**src/rtl/program_loader.sv**
```systemverilog
// Host-side run controller: streams a program into instruction memory with the CPU held
// in reset, then releases it, pulses cpu_start and times the run until done or cycle limit.
module program_loader #(
  parameter int          ADDR_W     = 10,
  parameter int          INSTR_W    = 9,
  parameter int          CYC_W      = 32,
  parameter int unsigned MAX_CYCLES = 32'd1048576
) (
  input  logic               clk,
  input  logic               reset,
  input  logic               go,
  input  logic [ADDR_W:0]    prog_len,
  input  logic               ack,
  input  logic               s_valid,
  output logic               s_ready,
  input  logic [INSTR_W-1:0] s_data,
  output logic               imem_we,
  output logic [ADDR_W-1:0]  imem_waddr,
  output logic [INSTR_W-1:0] imem_wdata,
  output logic               cpu_reset,
  output logic               cpu_start,
  input  logic               cpu_done,
  output logic               busy,
  output logic               run_done,
  output logic               timeout,
  output logic               len_err,
  output logic [CYC_W-1:0]   cycle_count
);

  typedef enum logic [2:0] {
    ST_IDLE    = 3'd0,
    ST_LOAD    = 3'd1,
    ST_RELEASE = 3'd2,
    ST_START   = 3'd3,
    ST_RUN     = 3'd4,
    ST_FINISH  = 3'd5
  } state_t;

  localparam logic [ADDR_W:0]  DEPTH     = (ADDR_W+1)'(1) << ADDR_W;
  localparam logic [CYC_W-1:0] CYC_LIMIT = CYC_W'(MAX_CYCLES);

  state_t state_q, state_d;

  logic [ADDR_W:0]    len_q, len_d;
  logic [ADDR_W:0]    cnt_q, cnt_d;
  logic               s_ready_q, s_ready_d;
  logic               imem_we_q, imem_we_d;
  logic [ADDR_W-1:0]  imem_waddr_q, imem_waddr_d;
  logic [INSTR_W-1:0] imem_wdata_q, imem_wdata_d;
  logic               cpu_reset_q, cpu_reset_d;
  logic               cpu_start_q, cpu_start_d;
  logic               busy_q, busy_d;
  logic               run_done_q, run_done_d;
  logic               timeout_q, timeout_d;
  logic               len_err_q, len_err_d;
  logic [CYC_W-1:0]   cycle_count_q, cycle_count_d;

  logic               hs;
  logic               go_ok;
  logic               last_word;
  logic [CYC_W-1:0]   cyc_inc;
  logic               limit_hit;

  // s_ready is only ever high in LOAD, so a handshake implies the LOAD state.
  assign hs        = s_valid & s_ready_q;
  assign go_ok     = go & (prog_len != '0) & (prog_len <= DEPTH);
  assign last_word = ((cnt_q + (ADDR_W+1)'(1)) == len_q);
  assign cyc_inc   = cycle_count_q + CYC_W'(1);
  assign limit_hit = (cyc_inc == CYC_LIMIT);

  // State register
  always_ff @(posedge clk or negedge reset) begin
    if (!reset) begin
      state_q <= ST_IDLE;
    end else begin
      state_q <= state_d;
    end
  end

  // Next-state logic
  always_comb begin
    state_d = state_q;
    case (state_q)
      ST_IDLE:    if (go_ok) state_d = ST_LOAD; else state_d = ST_IDLE;
      ST_LOAD:    if (hs && last_word) state_d = ST_RELEASE; else state_d = ST_LOAD;
      ST_RELEASE: state_d = ST_START;
      ST_START:   state_d = ST_RUN;
      ST_RUN: begin
        if (cpu_done) begin
          state_d = ST_FINISH;
        end else if (limit_hit) begin
          state_d = ST_FINISH;
        end else begin
          state_d = ST_RUN;
        end
      end
      ST_FINISH:  if (ack) state_d = ST_IDLE; else state_d = ST_FINISH;
      default:    state_d = ST_IDLE;
    endcase
  end

  // Output and datapath next values; flags follow the state being entered
  always_comb begin
    s_ready_d     = (state_d == ST_LOAD);
    cpu_reset_d   = (state_d == ST_IDLE) || (state_d == ST_LOAD) || (state_d == ST_RELEASE);
    cpu_start_d   = (state_d == ST_START);
    busy_d        = (state_d != ST_IDLE);
    run_done_d    = (state_d == ST_FINISH);
    len_err_d     = (state_q == ST_IDLE) && go && !go_ok;
    imem_we_d     = 1'b0;
    imem_waddr_d  = imem_waddr_q;
    imem_wdata_d  = imem_wdata_q;
    len_d         = len_q;
    cnt_d         = cnt_q;
    timeout_d     = timeout_q;
    cycle_count_d = cycle_count_q;
    case (state_q)
      ST_IDLE: begin
        if (go_ok) begin
          len_d         = prog_len;
          cnt_d         = '0;
          timeout_d     = 1'b0;
          cycle_count_d = '0;
        end else begin
          len_d         = len_q;
        end
      end
      ST_LOAD: begin
        if (hs) begin
          imem_we_d    = 1'b1;
          imem_waddr_d = cnt_q[ADDR_W-1:0];
          imem_wdata_d = s_data;
          cnt_d        = cnt_q + (ADDR_W+1)'(1);
        end else begin
          imem_we_d    = 1'b0;
        end
      end
      ST_RELEASE: cycle_count_d = '0;
      ST_RUN: begin
        // A done on the limit edge takes priority and leaves timeout clear.
        if (cpu_done) begin
          cycle_count_d = cycle_count_q;
        end else if (limit_hit) begin
          cycle_count_d = CYC_LIMIT;
          timeout_d     = 1'b1;
        end else begin
          cycle_count_d = cyc_inc;
        end
      end
      default: cnt_d = cnt_q;
    endcase
  end

  // Output and datapath registers
  always_ff @(posedge clk or negedge reset) begin
    if (!reset) begin
      len_q         <= '0;
      cnt_q         <= '0;
      s_ready_q     <= 1'b0;
      imem_we_q     <= 1'b0;
      imem_waddr_q  <= '0;
      imem_wdata_q  <= '0;
      cpu_reset_q   <= 1'b1;
      cpu_start_q   <= 1'b0;
      busy_q        <= 1'b0;
      run_done_q    <= 1'b0;
      timeout_q     <= 1'b0;
      len_err_q     <= 1'b0;
      cycle_count_q <= '0;
    end else begin
      len_q         <= len_d;
      cnt_q         <= cnt_d;
      s_ready_q     <= s_ready_d;
      imem_we_q     <= imem_we_d;
      imem_waddr_q  <= imem_waddr_d;
      imem_wdata_q  <= imem_wdata_d;
      cpu_reset_q   <= cpu_reset_d;
      cpu_start_q   <= cpu_start_d;
      busy_q        <= busy_d;
      run_done_q    <= run_done_d;
      timeout_q     <= timeout_d;
      len_err_q     <= len_err_d;
      cycle_count_q <= cycle_count_d;
    end
  end

  assign s_ready     = s_ready_q;
  assign imem_we     = imem_we_q;
  assign imem_waddr  = imem_waddr_q;
  assign imem_wdata  = imem_wdata_q;
  assign cpu_reset   = cpu_reset_q;
  assign cpu_start   = cpu_start_q;
  assign busy        = busy_q;
  assign run_done    = run_done_q;
  assign timeout     = timeout_q;
  assign len_err     = len_err_q;
  assign cycle_count = cycle_count_q;

endmodule

```
**config.mk**
```make
export PLATFORM = asap7
export DESIGN_NAME = program_loader
export DESIGN_NICKNAME = d
export VERILOG_FILES = /design/src/rtl/program_loader.sv
export SDC_FILE = /design/constraint.sdc
export NUM_CORES = 1
export LEC_CHECK = 0
export BUFFER_PORTS_ARGS = -buffer_cell BUFx2_ASAP7_75t_R
export CAP_MARGIN = 20
export CORE_MARGIN = 1.2
export CORE_UTILIZATION = 41
export CORNER = BC
export CTS_BUF_LIST = BUFx8_ASAP7_75t_R
export DETAILED_ROUTE_END_ITERATION = 7
export HOLD_SLACK_MARGIN = 10.0
export RECOVER_POWER = 50
export SKIP_CTS_REPAIR_TIMING = 1
export SYNTH_ARGS = -nofsm -noshare
export SYNTH_HDL_FRONTEND = slang
export SYNTH_SLANG_ARGS = --single-unit
```
**constraint.sdc**
```tcl
# times in ps, capacitances in fF
create_clock -name clk -period 360 [get_ports clk]
set_input_delay 108 -clock clk [delete_from_list [all_inputs] [get_ports clk]]
set_output_delay 108 -clock clk [all_outputs]
set_load 10 [all_outputs]
```
**asap7_excerpts/config.mk**
```make
# From asap7/config.mk (excerpt)
# A value set with ?= is a default, which the design's own settings replace.
export DONT_USE_CELLS          = *x1p*_ASAP7* *xp*_ASAP7*
export DONT_USE_CELLS          += SDF* ICG*
export MIN_ROUTING_LAYER       ?= M2
export MIN_CLK_ROUTING_LAYER   ?= M4
export MAX_ROUTING_LAYER       ?= M7
```
**asap7_excerpts/tech.lef**
```lef
# From asap7/lef/asap7_tech_1x_201209.lef (excerpt)
LAYER M1
  TYPE ROUTING ;
  DIRECTION VERTICAL ;
  PITCH 0.036 ;
  WIDTH 0.018 ;
END M1
LAYER M2
  TYPE ROUTING ;
  DIRECTION HORIZONTAL ;
  WIDTH 0.018 ;
  PITCH 0.045 0.036 ;
END M2
LAYER M3
  TYPE ROUTING ;
  DIRECTION VERTICAL ;
  PITCH 0.036 ;
  WIDTH 0.018 ;
END M3
LAYER M4
  TYPE ROUTING ;
  DIRECTION HORIZONTAL ;
  PITCH 0.048 ;
  WIDTH 0.024 ;
END M4
LAYER M5
  TYPE ROUTING ;
  DIRECTION VERTICAL ;
  PITCH 0.048 ;
  WIDTH 0.024 ;
END M5
LAYER M6
  TYPE ROUTING ;
  DIRECTION HORIZONTAL ;
  PITCH 0.064 ;
  WIDTH 0.032 ;
END M6
LAYER M7
  TYPE ROUTING ;
  DIRECTION VERTICAL ;
  PITCH 0.064 ;
  WIDTH 0.032 ;
  TYPE ROUTING ;
  DIRECTION VERTICAL ;
END M7
# From asap7/lef/asap7sc7p5t_28_R_1x_220121a.lef (excerpt)
SITE asap7sc7p5t
  CLASS CORE ;
  SIZE 0.054 BY 0.270 ;
END asap7sc7p5t
```
**asap7_excerpts/setRC.tcl**
```tcl
# From asap7/setRC.tcl (excerpt)
# Resistance in kohm and capacitance in fF, per um of wire. Final timing uses extracted values instead.
set_layer_rc -layer M2 -resistance 4.62311E-02 -capacitance 1.84542E-01
set_layer_rc -layer M3 -resistance 3.63251E-02 -capacitance 1.53955E-01
set_layer_rc -layer M4 -resistance 2.03083E-02 -capacitance 1.89434E-01
set_layer_rc -layer M5 -resistance 1.93005E-02 -capacitance 1.71593E-01
set_layer_rc -layer M6 -resistance 1.18619E-02 -capacitance 1.76146E-01
set_layer_rc -layer M7 -resistance 1.25311E-02 -capacitance 1.47030E-01
set_wire_rc -signal -resistance 3.23151E-02 -capacitance 1.73323E-01
set_wire_rc -clock -resistance 5.13971E-02 -capacitance 1.44549E-01
```
**asap7_excerpts/cells.lib**
```liberty
/* An excerpt, not the whole library; the values are those that the flow read. Cells: for some kinds
   of gate, the type with the most instances after synthesis of run 1. Some cells of the worst setup
   path after synthesis of run 1 are included. Delay tables are given for some arcs of that path,
   cut to the rows and columns near its slews and loads. Units and nominal conditions, the same in
   each file, are given once. Other cells, attributes and tables are omitted. */
/* asap7/lib/NLDM/asap7sc7p5t_AO_RVT_FF_nldm_211120.lib.gz */
library (asap7sc7p5t_AO_RVT_FF_nldm_211120) {
  delay_model : table_lookup;
  capacitive_load_unit (1,ff);
  leakage_power_unit : "1pW";
  time_unit : "1ps";
  voltage_unit : "1V";
  nom_temperature : 0;
  nom_voltage : 0.77;
  operating_conditions (PVT_0P77V_0C) {
    process : 1;
    temperature : 0;
    voltage : 0.77;
  }
  lu_table_template (delay_template_7x7_x1) {
    variable_1 : input_net_transition;
    variable_2 : total_output_net_capacitance;
  }
  cell (AO21x1_ASAP7_75t_R) {
    area : 0.08748;
    leakage_power () {
      value : 82.0151;
    }
    pin (Y) {
      direction : output;
      function : "(A1 * A2) + (B)";
      timing () {
        related_pin : "A2";
        timing_sense : positive_unate;
        timing_type : combinational;
        cell_rise (delay_template_7x7_x1) {
          index_1 ("20, 40, 80, 160");
          index_2 ("0.72, 1.44");
          values ( \
            "15.9433, 18.2661", \
            "18.6427, 20.9522", \
            "22.2918, 24.644", \
            "26.7957, 29.3292" \
          );
        }
      }
    }
    pin (A1) {
      direction : input;
      capacitance : 0.620008;
      rise_capacitance : 0.620008;
      fall_capacitance : 0.611597;
    }
    pin (A2) {
      direction : input;
      capacitance : 0.634173;
      rise_capacitance : 0.634173;
      fall_capacitance : 0.634001;
    }
    pin (B) {
      direction : input;
      capacitance : 0.634463;
      rise_capacitance : 0.626818;
      fall_capacitance : 0.634463;
    }
  }
  cell (AOI21x1_ASAP7_75t_R) {
    area : 0.11664;
    pin (Y) {
      direction : output;
      function : "(!A1 * !B) + (!A2 * !B)";
      timing () {
        related_pin : "A2";
        timing_sense : negative_unate;
        timing_type : combinational;
        cell_fall (delay_template_7x7_x1) {
          index_1 ("10, 20");
          index_2 ("5.76, 11.52, 23.04");
          values ( \
            "17.2284, 28.7081, 51.6415", \
            "19.2672, 30.7599, 53.7138" \
          );
        }
      }
    }
    pin (A1) {
      direction : input;
      capacitance : 1.23979;
      rise_capacitance : 1.22328;
      fall_capacitance : 1.23979;
    }
    pin (A2) {
      direction : input;
      capacitance : 1.08977;
      rise_capacitance : 1.08884;
      fall_capacitance : 1.08977;
    }
    pin (B) {
      direction : input;
      capacitance : 1.24162;
      rise_capacitance : 1.24162;
      fall_capacitance : 1.23913;
    }
  }
}
/* asap7/lib/NLDM/asap7sc7p5t_INVBUF_RVT_FF_nldm_220122.lib.gz */
library (asap7sc7p5t_INVBUF_RVT_FF_nldm_211120) {
  cell (INVx1_ASAP7_75t_R) {
    area : 0.04374;
    leakage_power () {
      value : 32.6162;
    }
    pin (Y) {
      direction : output;
      function : "!A";
    }
    pin (A) {
      direction : input;
      capacitance : 0.683716;
      rise_capacitance : 0.683678;
      fall_capacitance : 0.683716;
    }
  }
}
/* asap7/lib/NLDM/asap7sc7p5t_SIMPLE_RVT_FF_nldm_211120.lib.gz */
library (asap7sc7p5t_SIMPLE_RVT_FF_nldm_250407) {
  lu_table_template (delay_template_7x7) {
    variable_1 : input_net_transition;
    variable_2 : total_output_net_capacitance;
  }
  cell (AND3x1_ASAP7_75t_R) {
    area : 0.08748;
    pin (Y) {
      direction : output;
      function : "(A * B * C)";
      timing () {
        related_pin : "C";
        timing_sense : positive_unate;
        timing_type : combinational;
        cell_rise (delay_template_7x7) {
          index_1 ("5, 10, 20");
          index_2 ("0.72, 1.44");
          values ( \
            "17.1344, 19.7394", \
            "17.804, 20.4043", \
            "19.0026, 21.6116" \
          );
        }
      }
    }
    pin (A) {
      direction : input;
      capacitance : 0.653322;
      rise_capacitance : 0.652422;
      fall_capacitance : 0.653322;
    }
    pin (B) {
      direction : input;
      capacitance : 0.612447;
      rise_capacitance : 0.612447;
      fall_capacitance : 0.601276;
    }
    pin (C) {
      direction : input;
      capacitance : 0.645417;
      rise_capacitance : 0.645417;
      fall_capacitance : 0.633478;
    }
  }
  cell (NOR3x1_ASAP7_75t_R) {
    area : 0.16038;
    pin (Y) {
      direction : output;
      function : "(!A * !B * !C)";
      timing () {
        related_pin : "B";
        timing_sense : negative_unate;
        timing_type : combinational;
        cell_rise (delay_template_7x7) {
          index_1 ("20, 40");
          index_2 ("5.76, 11.52, 23.04");
          values ( \
            "25.1534, 40.143, 70.0151", \
            "29.6446, 44.9233, 74.8611" \
          );
        }
      }
    }
    pin (A) {
      direction : input;
      capacitance : 1.43523;
      rise_capacitance : 1.43523;
      fall_capacitance : 1.43052;
    }
    pin (B) {
      direction : input;
      capacitance : 1.39649;
      rise_capacitance : 1.34722;
      fall_capacitance : 1.39649;
    }
    pin (C) {
      direction : input;
      capacitance : 1.3572;
      rise_capacitance : 1.30257;
      fall_capacitance : 1.3572;
    }
  }
  cell (OR4x1_ASAP7_75t_R) {
    area : 0.10206;
    pin (Y) {
      direction : output;
      function : "(A) + (B) + (C) + (D)";
      timing () {
        related_pin : "D";
        timing_sense : positive_unate;
        timing_type : combinational;
        cell_fall (delay_template_7x7) {
          index_1 ("5, 10, 20");
          index_2 ("0.72, 1.44");
          values ( \
            "25.4774, 28.3551", \
            "26.2724, 29.148", \
            "27.7786, 30.6621" \
          );
        }
      }
    }
    pin (A) {
      direction : input;
      capacitance : 0.65693;
      rise_capacitance : 0.65693;
      fall_capacitance : 0.65538;
    }
    pin (B) {
      direction : input;
      capacitance : 0.613645;
      rise_capacitance : 0.602144;
      fall_capacitance : 0.613645;
    }
    pin (C) {
      direction : input;
      capacitance : 0.612334;
      rise_capacitance : 0.599666;
      fall_capacitance : 0.612334;
    }
    pin (D) {
      direction : input;
      capacitance : 0.630443;
      rise_capacitance : 0.61667;
      fall_capacitance : 0.630443;
    }
  }
  cell (XOR2x2_ASAP7_75t_R) {
    area : 0.16038;
    pin (Y) {
      direction : output;
      function : "(A * !B) + (!A * B)";
      timing () {
        related_pin : "B";
        timing_sense : non_unate;
        timing_type : combinational;
        cell_rise (delay_template_7x7) {
          index_1 ("10, 20, 40");
          index_2 ("2.88, 5.76, 11.52");
          values ( \
            "28.0178, 32.4869, 40.5247", \
            "30.9757, 35.4471, 43.4804", \
            "35.3928, 39.8584, 47.8967" \
          );
        }
      }
    }
    pin (A) {
      direction : input;
      capacitance : 0.995826;
      rise_capacitance : 0.918719;
      fall_capacitance : 0.995826;
    }
    pin (B) {
      direction : input;
      capacitance : 1.08174;
      rise_capacitance : 1.08174;
      fall_capacitance : 1.0752;
    }
  }
}
/* asap7/lib/NLDM/asap7sc7p5t_SEQ_RVT_FF_nldm_220123.lib */
library (asap7sc7p5t_SEQ_RVT_FF_nldm_220123) {
  cell (DFFASRHQNx1_ASAP7_75t_R) {
    area : 0.37908;
    leakage_power () {
      value : 190.671;
    }
    pin (QN) {
      direction : output;
      function : "IQN";
    }
    pin (CLK) {
      direction : input;
      capacitance : 0.503152;
      rise_capacitance : 0.503152;
      fall_capacitance : 0.502958;
    }
    pin (D) {
      direction : input;
      capacitance : 0.623429;
      rise_capacitance : 0.623429;
      fall_capacitance : 0.620511;
    }
    pin (RESETN) {
      direction : input;
      capacitance : 0.802909;
      rise_capacitance : 0.802909;
      fall_capacitance : 0.800303;
    }
    pin (SETN) {
      direction : input;
      capacitance : 1.16446;
      rise_capacitance : 1.16211;
      fall_capacitance : 1.16446;
    }
    ff (IQN,IQNN) {
      clear : "!SETN";
      clocked_on : "CLK";
      next_state : "!D";
      preset : "!RESETN";
    }
  }
}
```
Use of the excerpt's cells after synthesis of run 1.
Instances and area: DFFASRHQNx1 (number 84, area of all instances 31.843 µm²); INVx1 (number 76, area of all instances 3.324 µm²); AO21x1 (number 45, area of all instances 3.937 µm²); OR4x1 (number 20, area of all instances 2.041 µm²); AND3x1 (number 13, area of all instances 1.137 µm²); NOR3x1 (number 6, area of all instances 0.962 µm²); XOR2x2 (number 6, area of all instances 0.962 µm²); AOI21x1 (number 5, area of all instances 0.583 µm²); types not in the excerpt (33) (number 257, area of all instances 27.556 µm²); total (number 512, area of all instances 72.346 µm²).

Slew, load and delay along the worst setup path after synthesis of run 1. Ideal clock, no wire load.

Path kind: input-to-reg. Input arrival: 108.0 ps.

Arcs: OR4x1 (pins D to Y, edge in and out fall to fall, input transition 0.0 ps, fanout 1, load capacitance 0.63 fF, cell delay 24.3 ps); OR4x1 (pins D to Y, edge in and out fall to fall, input transition 9.5 ps, fanout 1, load capacitance 1.08 fF, cell delay 27.6 ps); XOR2x2 (pins B to Y, edge in and out fall to rise, input transition 11.8 ps, fanout 3, load capacitance 3.08 fF, cell delay 28.9 ps); AOI21x1 (pins A2 to Y, edge in and out rise to fall, input transition 13.8 ps, fanout 9, load capacitance 6.80 fF, cell delay 20.1 ps); NOR3x1 (pins B to Y, edge in and out fall to rise, input transition 34.8 ps, fanout 10, load capacitance 11.90 fF, cell delay 44.7 ps); AO21x1 (pins A2 to Y, edge in and out rise to rise, input transition 76.0 ps, fanout 1, load capacitance 0.65 fF, cell delay 21.7 ps); AND3x1 (pins C to Y, edge in and out rise to rise, input transition 8.9 ps, fanout 1, load capacitance 0.62 fF, cell delay 17.3 ps).

Data arrival time: 292.5 ps. Required time: 345.1 ps. Slack: 52.6 ps.

==> key figures, run 1 <==
Outcome
  – Status: complete, no violations

Routing
  – Antenna viol nets, final: 0
  – Drt first-iter violations: 71
  – Post-route DRC: 0
  – Wl on M2: 561 um
  – Vias per cell: around 6.7
  – DR WL M4: about 120 um
  – Total number of vias: 5,137
  – TritonRoute pass-1 iters: 4
  – WL M3: about 750 um
  – Post-Route WL: approximately 1500 um
  – DR WL/cell: just under 2 um

Global route
  – Gr usage total: roughly 7.6%
  – First-pass GRT wire length: approximately 2400 um
  – Largest net degree at the start of global routing: 41
  – Number of global-route vias before repair: 4,874
  – Grt total ovfl: 0

Die
  – Die area: ~250 um2
  – FP Rows: 48
  – Starting Density: between 40% and 50%
  – Die W: roughly 16 um
  – I/O pin total: between 80 and 90
  – Area of the core: ~170 um2
  – Die H: 15.7 um

Logic synthesis
  – Syn Inst Count: slightly above 500
  – Synth warn: 1
  – Synth Area per Inst: ~0.14 um2
  – Library cells used by synthesis: 41
  – Register bit total from synthesis: 84
  – FFs w/ async S/R, synth: between 90% and 100%
  – Cell area after synthesis: between 70 and 80 um2
  – Primary FF master, synth: DFFASRHQNx1
  – Post-synthesis sequential area ratio: between 40% and 50%

Setup path
  – Crit Path Class: reg2reg
  – Critical path peak fanout: 14
  – CP Capture Type: flip-flop
  – Buf/Inv on CP: 1
  – CP Launch Type: flip-flop
  – CP Cell Sequence: OR5x1 > OR3x1 > BUFx3 > OR4x1 > AOI21x1 > OA21x2 > AND4x1 > OA21x2
  – Top delay family on crit path: simple AND/OR/NAND/NOR gates
  – Most frequent CP cell: OA21x2
  – Delay of the slowest critical-path stage: 60 ps
  – Crit path required time: between 300 and 400 ps
  – Crit-path slowest cell: DFFASRHQNx1
  – Arrival time at the worst endpoint: approximately 340 ps

Cells and area
  – Synthesis-to-layout area growth: 17.5%
  – NumNets Final: 692
  – Antenna Cells: 0
  – Final core occ: around 50%
  – Share of cells above drive strength 1: about a third
  – Non-filler cells in the finished layout: approximately 770
  – Commonest non-fill, non-tap cell in the layout: BUFx2
  – Most frequent cells in the layout: BUFx2, DFFASRHQNx1, TIEHIx1
  – Final instance area: 85.0 um2

STA
  – Slew margin rel.: a little under three fifths
  – Pins Over Slew Limit: 0
  – Fmax: around 3.2 GHz
  – Fin. Hold Viols: 0
  – Slew @ Worst Pin: 142 ps
  – Clock Skew: between 2 and 3 ps
  – Final TNS setup: 0 ps
  – Unrepaired setup endpoints after global routing: false
  – Min Hold Slack: 39.5 ps
  – Post-layout min period: 311 ps
  – Final period utilization: 86.3%
  – Setup violations, final: 0

Placement
  – Gpl congestion: roughly 0.56
  – Buffers on Ports: 84
  – Dpl hpwl: around 1100 um
  – Area after DPL: 83.0 um2
  – Cells after DPL: around 750

Flow run
  – Max_cap viols: 0

Power and ir drop
  – Pwr per Cell Area: 18,300 nW/um2
  – Worst IR Drop VDD: about 4.2 mV
  – Leakage: ~0.043 uW

Clock network
  – Clk Latency, worst-skew pair: 42 ps
  – CTS tree: built
  – Clock Tree Buf Depth: 2
  – Clock tree sinks: between 80 and 90
  – Clk pin slew, worst setup/hold paths: roughly 13 ps
  – Clock root buffer: BUFx8
  – H-tree Lvls: 3
  – CTS buffer count: 9

Worst hold path
  – Worst Hold Class: reg2reg
## synth_stat cells, drive strengths merged (18+ instances only)
cell type | n | share of area [%]
OR3 | 30 | 3.8
OAI21 | 19 | 3.1
INV | 76 | 4.6
DFFASRHQN | 84 | 44
NAND2 | 21 | 2.5
OR4 | 20 | 2.8
XNOR2 | 18 | 4.0
OA21 | 34 | 4.8
AO21 | 46 | 5.6
AND2 | 25 | 3.0
BUF | 33 | 3.8
## metrics by stage
step                      total power [uW]  setup slack [ps]
after floorplan                       1210              52.6
after global placement                1300              32.8
after detailed placement              1310              30.4
after CTS                             1570              51.8
after global routing                  1610              42.1
final                                 1560              49.2
## path summary, 6_finish.rpt
path / start / endpoint / slack (ps) / cells after the start
max in group asynchronous: reset / cycle_count[26] / 171 / 2
min in group asynchronous: reset / imem_waddr[8] / 80 / 1
max reg2reg: cycle_count[8] / timeout / 49 / 8
max: cycle_count[8] / timeout / 49 / 8
min reg2reg: imem_waddr[0] / imem_waddr[0] / 40 / 1
min: imem_waddr[0] / imem_waddr[0] / 40 / 1
## cell type report
| type | count | area, um2 |
|---|---|---|
| Tap cell | 96 | 2.80 |
| Sequential cell | 84 | 31.8 |
| Timing Repair Buffer | 93 | 6.94 |
| Multi-Input combinational cell | 318 | 34.4 |
| Clock buffer | 9 | 1.57 |
| Fill cell | 917 | 86.4 |
| Inverter | 76 | 3.32 |
| Clock inverter | 7 | 0.510 |
| Tie cell | 84 | 3.67 |
## registers in the layout, indices dropped and copies added, names as in the netlist
signal,count
len_q,11
imem_we,1
imem_waddr,10
cpu_reset,1
cpu_start,1
run_done,1
len_err,1
cycle_count,32
cnt_q,11
timeout,1
state_q,3
imem_wdata,9
busy,1
s_ready,1
## where the power goes
group / switching (uW) / internal, uW / total [uW]
clock: 132 / 122 / 255
sequential: 101 / 422 / 524
combinational: 446 / 333 / 779
total: 680 / 878 / 1560
## routing by layer
layer	global-route usage [%]	part of all wire (%)
M7	0	0
M6	0	0
M5	2.91	3.9
M4	2.04	7.9
M3	15.5	51
M2	16.5	38
## kinds of logic after synthesis
kind of cell | after synthesis | synth area share [%]
AO/OA/AOI/OAI | 134 | 20.7
other | 1 | 0.0605
flip-flops | 84 | 44.0
buffers and inverters | 109 | 8.44
XOR/XNOR | 24 | 5.34
AND/OR/NAND/NOR | 160 | 21.4
Note: power is estimated with default switching activity, not from simulation.
==> inputs of run 2 (changes only) <==
Clock period 360 ps to 249 ps, I/O delays scaled along.
==> run 2 against run 1 <==
Effect of this change:
- the flow now finishes with violations (setup timing)
- die area unchanged
- wire length grew 7.4%
- worst hold slack gained 0.40 ps
- sequential share of layout area decreased by 3.3 points
- critical path depth stayed put
- count of clock-buffer cells in the layout rose by 3
- final area grew 9.8%
- first-iteration DRC count increased by 58%
- clock power is 60% higher
- global-route usage grew 0.52 points
- flip-flop and latch count unchanged
- largest cell class unchanged
- highest routed layer unchanged
==> key figures, run 2 (synthesized netlist as in run 1, its figures left out) <==
Cells and area
  – Synthesis-to-layout area growth: 29.0%
  – Storage cell area: 31.8 um2 (unchanged)
  – Fillers: 945 (+3.1%)
  – Final instance area: 93.3 um2 (+9.8%)
  – Antenna Cells: 0 (unchanged)
  – NumNets Final: 778 (+12%)
  – Share of cells above drive strength 1: 41.1% (+8.0 points)
  – Footprint of the multi-input gates: 34.7 um2 (+0.93%)
  – Non-filler cells in the finished layout: 853 (+11%)
  – Most frequent cells in the layout: BUFx2, BUFx3, DFFASRHQNx1, TIEHIx1, INVx1
  – Max reg flops: 32 (unchanged)
  – Commonest non-fill, non-tap cell in the layout: BUFx2

Setup path
  – Reg-to-reg slack, setup: -11 ps (-60 ps)
  – Most frequent CP cell: OR3x1
  – Crit-path slowest cell: DFFASRHQNx1
  – Delay of the slowest critical-path stage: 43 ps (-16 ps)
  – Reg2reg end: state_q[0]
  – R2R cell count: 8 (unchanged)
  – CP Launch Type: flip-flop
  – Critical path peak fanout: 10 (-4)
  – CP Cell Sequence: OR5x1 > OR3x1 > BUFx6f > OR3x1 > XNOR2x2 > AND5x2 > AO31x2 > AO211x2
  – Crit path required time: 277 ps (-112 ps)
  – CP Capture Type: flip-flop
  – Crit Path Class: reg2reg
  – Arrival time at the worst endpoint: 288 ps (-52 ps)
  – R2R Path Start: cycle_count[8]

Routing
  – Drt first-iter violations: 112 (+58%)
  – Vias per cell: 6.59 (-1.6%)
  – DR WL/cell: 1.88 um (-3.4%)
  – Post-Route WL: 1600 um (+7.4%)
  – TritonRoute pass-1 iters: 3 (-1)
  – Post-route DRC: 0 (unchanged)
  – Antenna viol nets, final: 0 (unchanged)
  – Total number of vias: 5,621 (+9.4%)

STA
  – Slew margin rel.: 58.5% (+2.7 points)
  – Final TNS setup: -23.2 ps (-23.2 ps)
  – Unrepaired setup endpoints after global routing: true
  – Final period utilization: 104% (+18 points)
  – Fin. Hold Viols: 0 (unchanged)
  – Setup violations, final: 4 (+4)
  – Fmax: 3.85 GHz (+20%)
  – Post-layout min period: 260 ps (-50.9 ps)
  – Setup ws final: -10.9 ps (-60.2 ps)
  – Slew @ Worst Pin: 133 ps (-8.65 ps)
  – Pins Over Slew Limit: 0 (unchanged)
  – Clock Skew: 2.42 ps (-0.113 ps)

Die
  – Starting Density: 42.2% (unchanged)
  – Die area: 246 um2 (unchanged)
  – FP Rows: 48 (unchanged)
  – I/O pin total: 85 (unchanged)
  – Die W: 15.7 um (unchanged)
  – Area of the core: 171 um2 (unchanged)
  – Die H: 15.7 um (unchanged)

Clock network
  – Clock root buffer: BUFx8
  – Clock Tree Buf Depth: 2 (unchanged)
  – Clock tree sinks: 84 (unchanged)
  – Clk Latency, worst-skew pair: 42 ps (about the same)
  – Clk pin slew, worst setup/hold paths: 14 ps (about the same)
  – H-tree Lvls: 3 (unchanged)
  – CTS buffer count: 9 (unchanged)
  – CTS tree: built

Global route
  – Largest net degree at the start of global routing: 40 (-2.4%)
  – Grt total ovfl: 0 (unchanged)
  – First-pass GRT wire length: 2570 um (+7.2%)
  – Gr usage total: 8.09% (+0.52 points)
  – Number of global-route vias before repair: 5,251 (+7.7%)

Placement
  – Dpl hpwl: 1230 um (+10%)
  – Area after DPL: 90.6 um2 (+9.2%)
  – Cells after DPL: 831 (+11%)
  – Gpl congestion: 0.559 (+0.23%)
  – Worst slack at placement: -32.6 ps (-63.1 ps)
  – Buffers on Ports: 84 (unchanged)

Outcome
  – Failing checks: setup timing
  – Status: finished, violations left

Flow run
  – Max_cap viols: 0 (unchanged)

Power and ir drop
  – Worst IR Drop VDD: 6.29 mV (+48%)
  – Pwr per Cell Area: 25,700 nW/um2 (+40%)
  – Leakage: 0.0551 uW (+30%)

Worst hold path
  – Worst Hold Class: in2async
==> run 2: critical path: cells and delay by family, from the launching register on <==
kind / cells / cell delay [ps]
and+or+nand+nor: 4 / 119
DFF: 1 / 43
AOI/OAI and AO/OA: 2 / 39
xor gates and xnor gates: 1 / 24
buffers and inverters: 1 / 17
==> run 2: layout make-up <==
class | count | area share (%)
Timing Repair Buffer | 179 | 15.7
Sequential cell | 84 | 34.1
Clock inverter | 4 | 0.281
Tie cell | 84 | 3.94
Multi-Input combinational cell | 318 | 37.1
Tap cell | 96 | 3.00
Inverter | 76 | 3.56
Clock buffer | 12 | 2.25
==> run 2: layer usage <==
| metal | part of all wire, % | GRT usage, % | wire length (um) | vias up |
|---|---|---|---|---|
| M7 | 0 | 0 | 0 | - |
| M6 | 0 | 0 | 0 | 0 |
| M5 | 3.2 | 2.21 | 51 | 0 |
| M4 | 9.3 | 2.33 | 149 | 58 |
| M3 | 50 | 16.8 | 805 | 331 |
| M2 | 37 | 18.0 | 594 | 3103 |
| M1 | - | - | - | 2129 |
==> run 2: metrics by stage <==
step                      util [%]  power (uW)  hold WS, ps
after floorplan                  -        1770         38.0
after global placement        52.8        1990         39.3
after detailed placement      52.8        2000         39.9
after CTS                     54.2        2410         39.6
after global routing          54.4        2480         40.1
final                         54.4        2400         39.9
==> run 2: worst max-delay path by stage <==
| stage | from | endpoint | slack [ps] | cells after the start |
|---|---|---|---|---|
| 6_report | cycle_count[8] | state_q[0] | -11 | 8 |
| 3_3_place_gp | prog_len[5] | cycle_count[4] | -31 | 9 |
| 2_1_floorplan | cycle_count[0] | timeout | -21 | 9 |
| 4_1_cts | cycle_count[12] | state_q[0] | -13 | 8 |
| 3_5_place_dp | prog_len[1] | cycle_count[4] | -33 | 9 |
| 5_1_grt | cycle_count[8] | state_q[0] | -16 | 9 |
==> run 2: power breakdown <==
| part | internal [uW] | switching (uW) |
|---|---|---|
| Clock | 223 | 186 |
| Combinational | 561 | 725 |
| Sequential | 611 | 94.1 |
==> inputs of run 3 (changes only) <==
Settings changed: TNS_END_PERCENT set to 30.
Clock period 249 ps to 310 ps, I/O delays scaled along.
==> run 3 against run 2 <==
Effect of this change:
- the flow now finishes without violations
- die area unchanged
- critical path type unchanged
- fmax down 11%
- global-route usage down 0.31 points
- critical endpoint unchanged
==> key figures, run 3 (synthesized netlist as in run 1, its figures left out) <==
Die
  – FP Rows: 48 (unchanged)
  – Die H: 15.7 um (unchanged)
  – Starting Density: 42.2% (unchanged)
  – Die W: 15.7 um (unchanged)
  – Area of the core: 171 um2 (unchanged)
  – I/O pin total: 85 (unchanged)
  – Die area: 246 um2 (unchanged)

Setup path
  – Arrival time at the worst endpoint: 320 ps (+32 ps)
  – Top delay family on crit path: simple AND/OR/NAND/NOR gates
  – Crit path from: cycle_count[12]
  – Crit Path Class: reg2reg
  – Delay of the slowest critical-path stage: 52 ps (+9 ps)
  – Crit path required time: 337 ps (+60 ps)
  – R2R Path Start: cycle_count[12]
  – CP Cell Sequence: OR5x1 > OR3x1 > BUFx3 > OR4x1 > AOI21x1 > OA21x2 > AO31x2 > AO211x2
  – Buf/Inv on CP: 1 (unchanged)
  – Crit-path slowest cell: DFFASRHQNx1
  – CP Launch Type: flip-flop
  – Critical path peak fanout: 9 (-1)
  – CP Capture Type: flip-flop

Routing
  – DR WL/cell: 1.95 um (+3.9%)
  – DR WL M4: 135 um (-9.4%)
  – Wl on M2: 572 um (-3.7%)
  – Drt first-iter violations: 128 (+14%)
  – Vias per cell: 6.64 (+0.78%)
  – Post-Route WL: 1530 um (-4.2%)
  – Antenna viol nets, final: 0 (unchanged)
  – Post-route DRC: 0 (unchanged)
  – WL M3: 770 um (-4.3%)
  – TritonRoute pass-1 iters: 3 (unchanged)
  – Total number of vias: 5,220 (-7.1%)

Placement
  – Buffers on Ports: 84 (unchanged)
  – Dpl hpwl: 1140 um (-7.5%)
  – Gpl congestion: 0.556 (-0.48%)

Clock network
  – Clock tree sinks: 84 (unchanged)
  – H-tree Lvls: 3 (unchanged)
  – CTS buffer count: 9 (unchanged)
  – Clk pin slew, worst setup/hold paths: 13 ps (about the same)
  – Clock Tree Buf Depth: 2 (unchanged)
  – Clock root buffer: BUFx8
  – CTS tree: built
  – Clk Latency, worst-skew pair: 42 ps (about the same)

STA
  – Pins Over Slew Limit: 0 (unchanged)
  – Fmax: 3.42 GHz (-11%)
  – Slew margin rel.: 65.1% (+6.6 points)
  – Post-layout min period: 293 ps (+32.9 ps)
  – Slew @ Worst Pin: 112 ps (-21.1 ps)
  – Unrepaired setup endpoints after global routing: false
  – Final period utilization: 94.4% (-9.9 points)
  – Clock Skew: 2.95 ps (+0.529 ps)
  – Fin. Hold Viols: 0 (unchanged)
  – Final TNS setup: 0 ps (+23.2 ps)
  – Setup violations, final: 0 (-4)

Global route
  – Number of global-route vias before repair: 5,003 (-4.7%)
  – Gr usage total: 7.79% (-0.31 points)
  – Grt total ovfl: 0 (unchanged)
  – First-pass GRT wire length: 2480 um (-3.6%)
  – Largest net degree at the start of global routing: 31 (-23%)

Cells and area
  – NumNets Final: 712 (-8.5%)
  – Share of cells above drive strength 1: 34.8% (-6.3 points)
  – Max reg flops: 32 (unchanged)
  – Commonest non-fill, non-tap cell in the layout: BUFx2
  – Synthesis-to-layout area growth: 19.8%
  – Final core occ: 50.6% (-3.9 points)
  – Footprint of the multi-input gates: 34.4 um2 (-0.92%)
  – Most frequent cells in the layout: BUFx2, DFFASRHQNx1, TIEHIx1
  – Antenna Cells: 0 (unchanged)
  – Fillers: 947 (+0.21%)
  – Storage cell area: 31.8 um2 (unchanged)

Power and ir drop
  – Worst IR Drop VDD: 4.98 mV (-21%)
  – Leakage: 0.0450 uW (-18%)
  – Pwr per Cell Area: 21,100 nW/um2 (-18%)

Outcome
  – Status: complete, no violations

Worst hold path
  – Worst Hold Class: reg2reg
  – Worst min-delay path startpoint: imem_waddr[0]

Flow run
  – Max_cap viols: 0 (unchanged)
run 3: cell types whose count changed in the layout (fill, tap and decap cells not counted), moves of 2 or more:
cell,previous run,this run
BUFx6f,5,2
BUFx3,86,24
BUFx8,12,9
INVx3,0,2
run 3: power by group:
group	internal (uW)	switching (uW)	total, uW
logic	409	546	955
registers	490	96.2	587
clock network	139	148	287
run 3: cell type report:
| cell class | instances | area share (%) |
|---|---|---|
| multi-input combinational | 318 | 39.6 |
| sequential | 84 | 36.7 |
| timing repair buffer | 113 | 10.1 |
| tie | 84 | 4.24 |
| inverter | 76 | 3.83 |
| tap | 96 | 3.23 |
| clock buffer | 9 | 1.82 |
| clock inverter | 6 | 0.454 |
run 3: path summary, 6_finish.rpt:
path,depth (start not counted),slack [ps],endpoint
max,8,17,state_q[0]
min,1,40,imem_waddr[0]
max reg2reg,8,17,state_q[0]
min reg2reg,1,40,imem_waddr[0]
max in group asynchronous,2,165,imem_wdata[2]
min in group asynchronous,1,61,cnt_q[8]
run 3: metrics by stage:
step | cells | instance area (um2) | hold WS, ps | setup WS, ps | total power [uW]
global placement | 771 | 84.8 | 39.4 | 5.06 | 1550
floorplan | 595 | 76.0 | 38.0 | 17.6 | 1410
global route | 786 | 86.7 | 41.3 | 13.4 | 1900
CTS | 786 | 86.8 | 40.2 | 21.2 | 1840
detailed placement | 771 | 84.8 | 39.6 | 3.19 | 1550
finish | 786 | 86.7 | 39.6 | 17.2 | 1830
run 3: per-layer routing:
metal / track usage [%] / vias up / part of all wire (%)
M3: 16.3 / 252 / 50
M2: 16.9 / 2914 / 37
M7: 0 / - / 0
M5: 2.58 / 0 / 3.5
M1: - / 1996 / -
M6: 0 / 0 / 0
M4: 2.08 / 58 / 8.8
run 3: worst register-to-register path: cells and delay by family (launching register included):
| family | cells | stage delay (ps) |
|---|---|---|
| AO/OA/AOI/OAI | 4 | 74 |
| buffers and inverters | 1 | 31 |
| flip-flops | 1 | 52 |
| AND/OR/NAND/NOR | 3 | 121 |
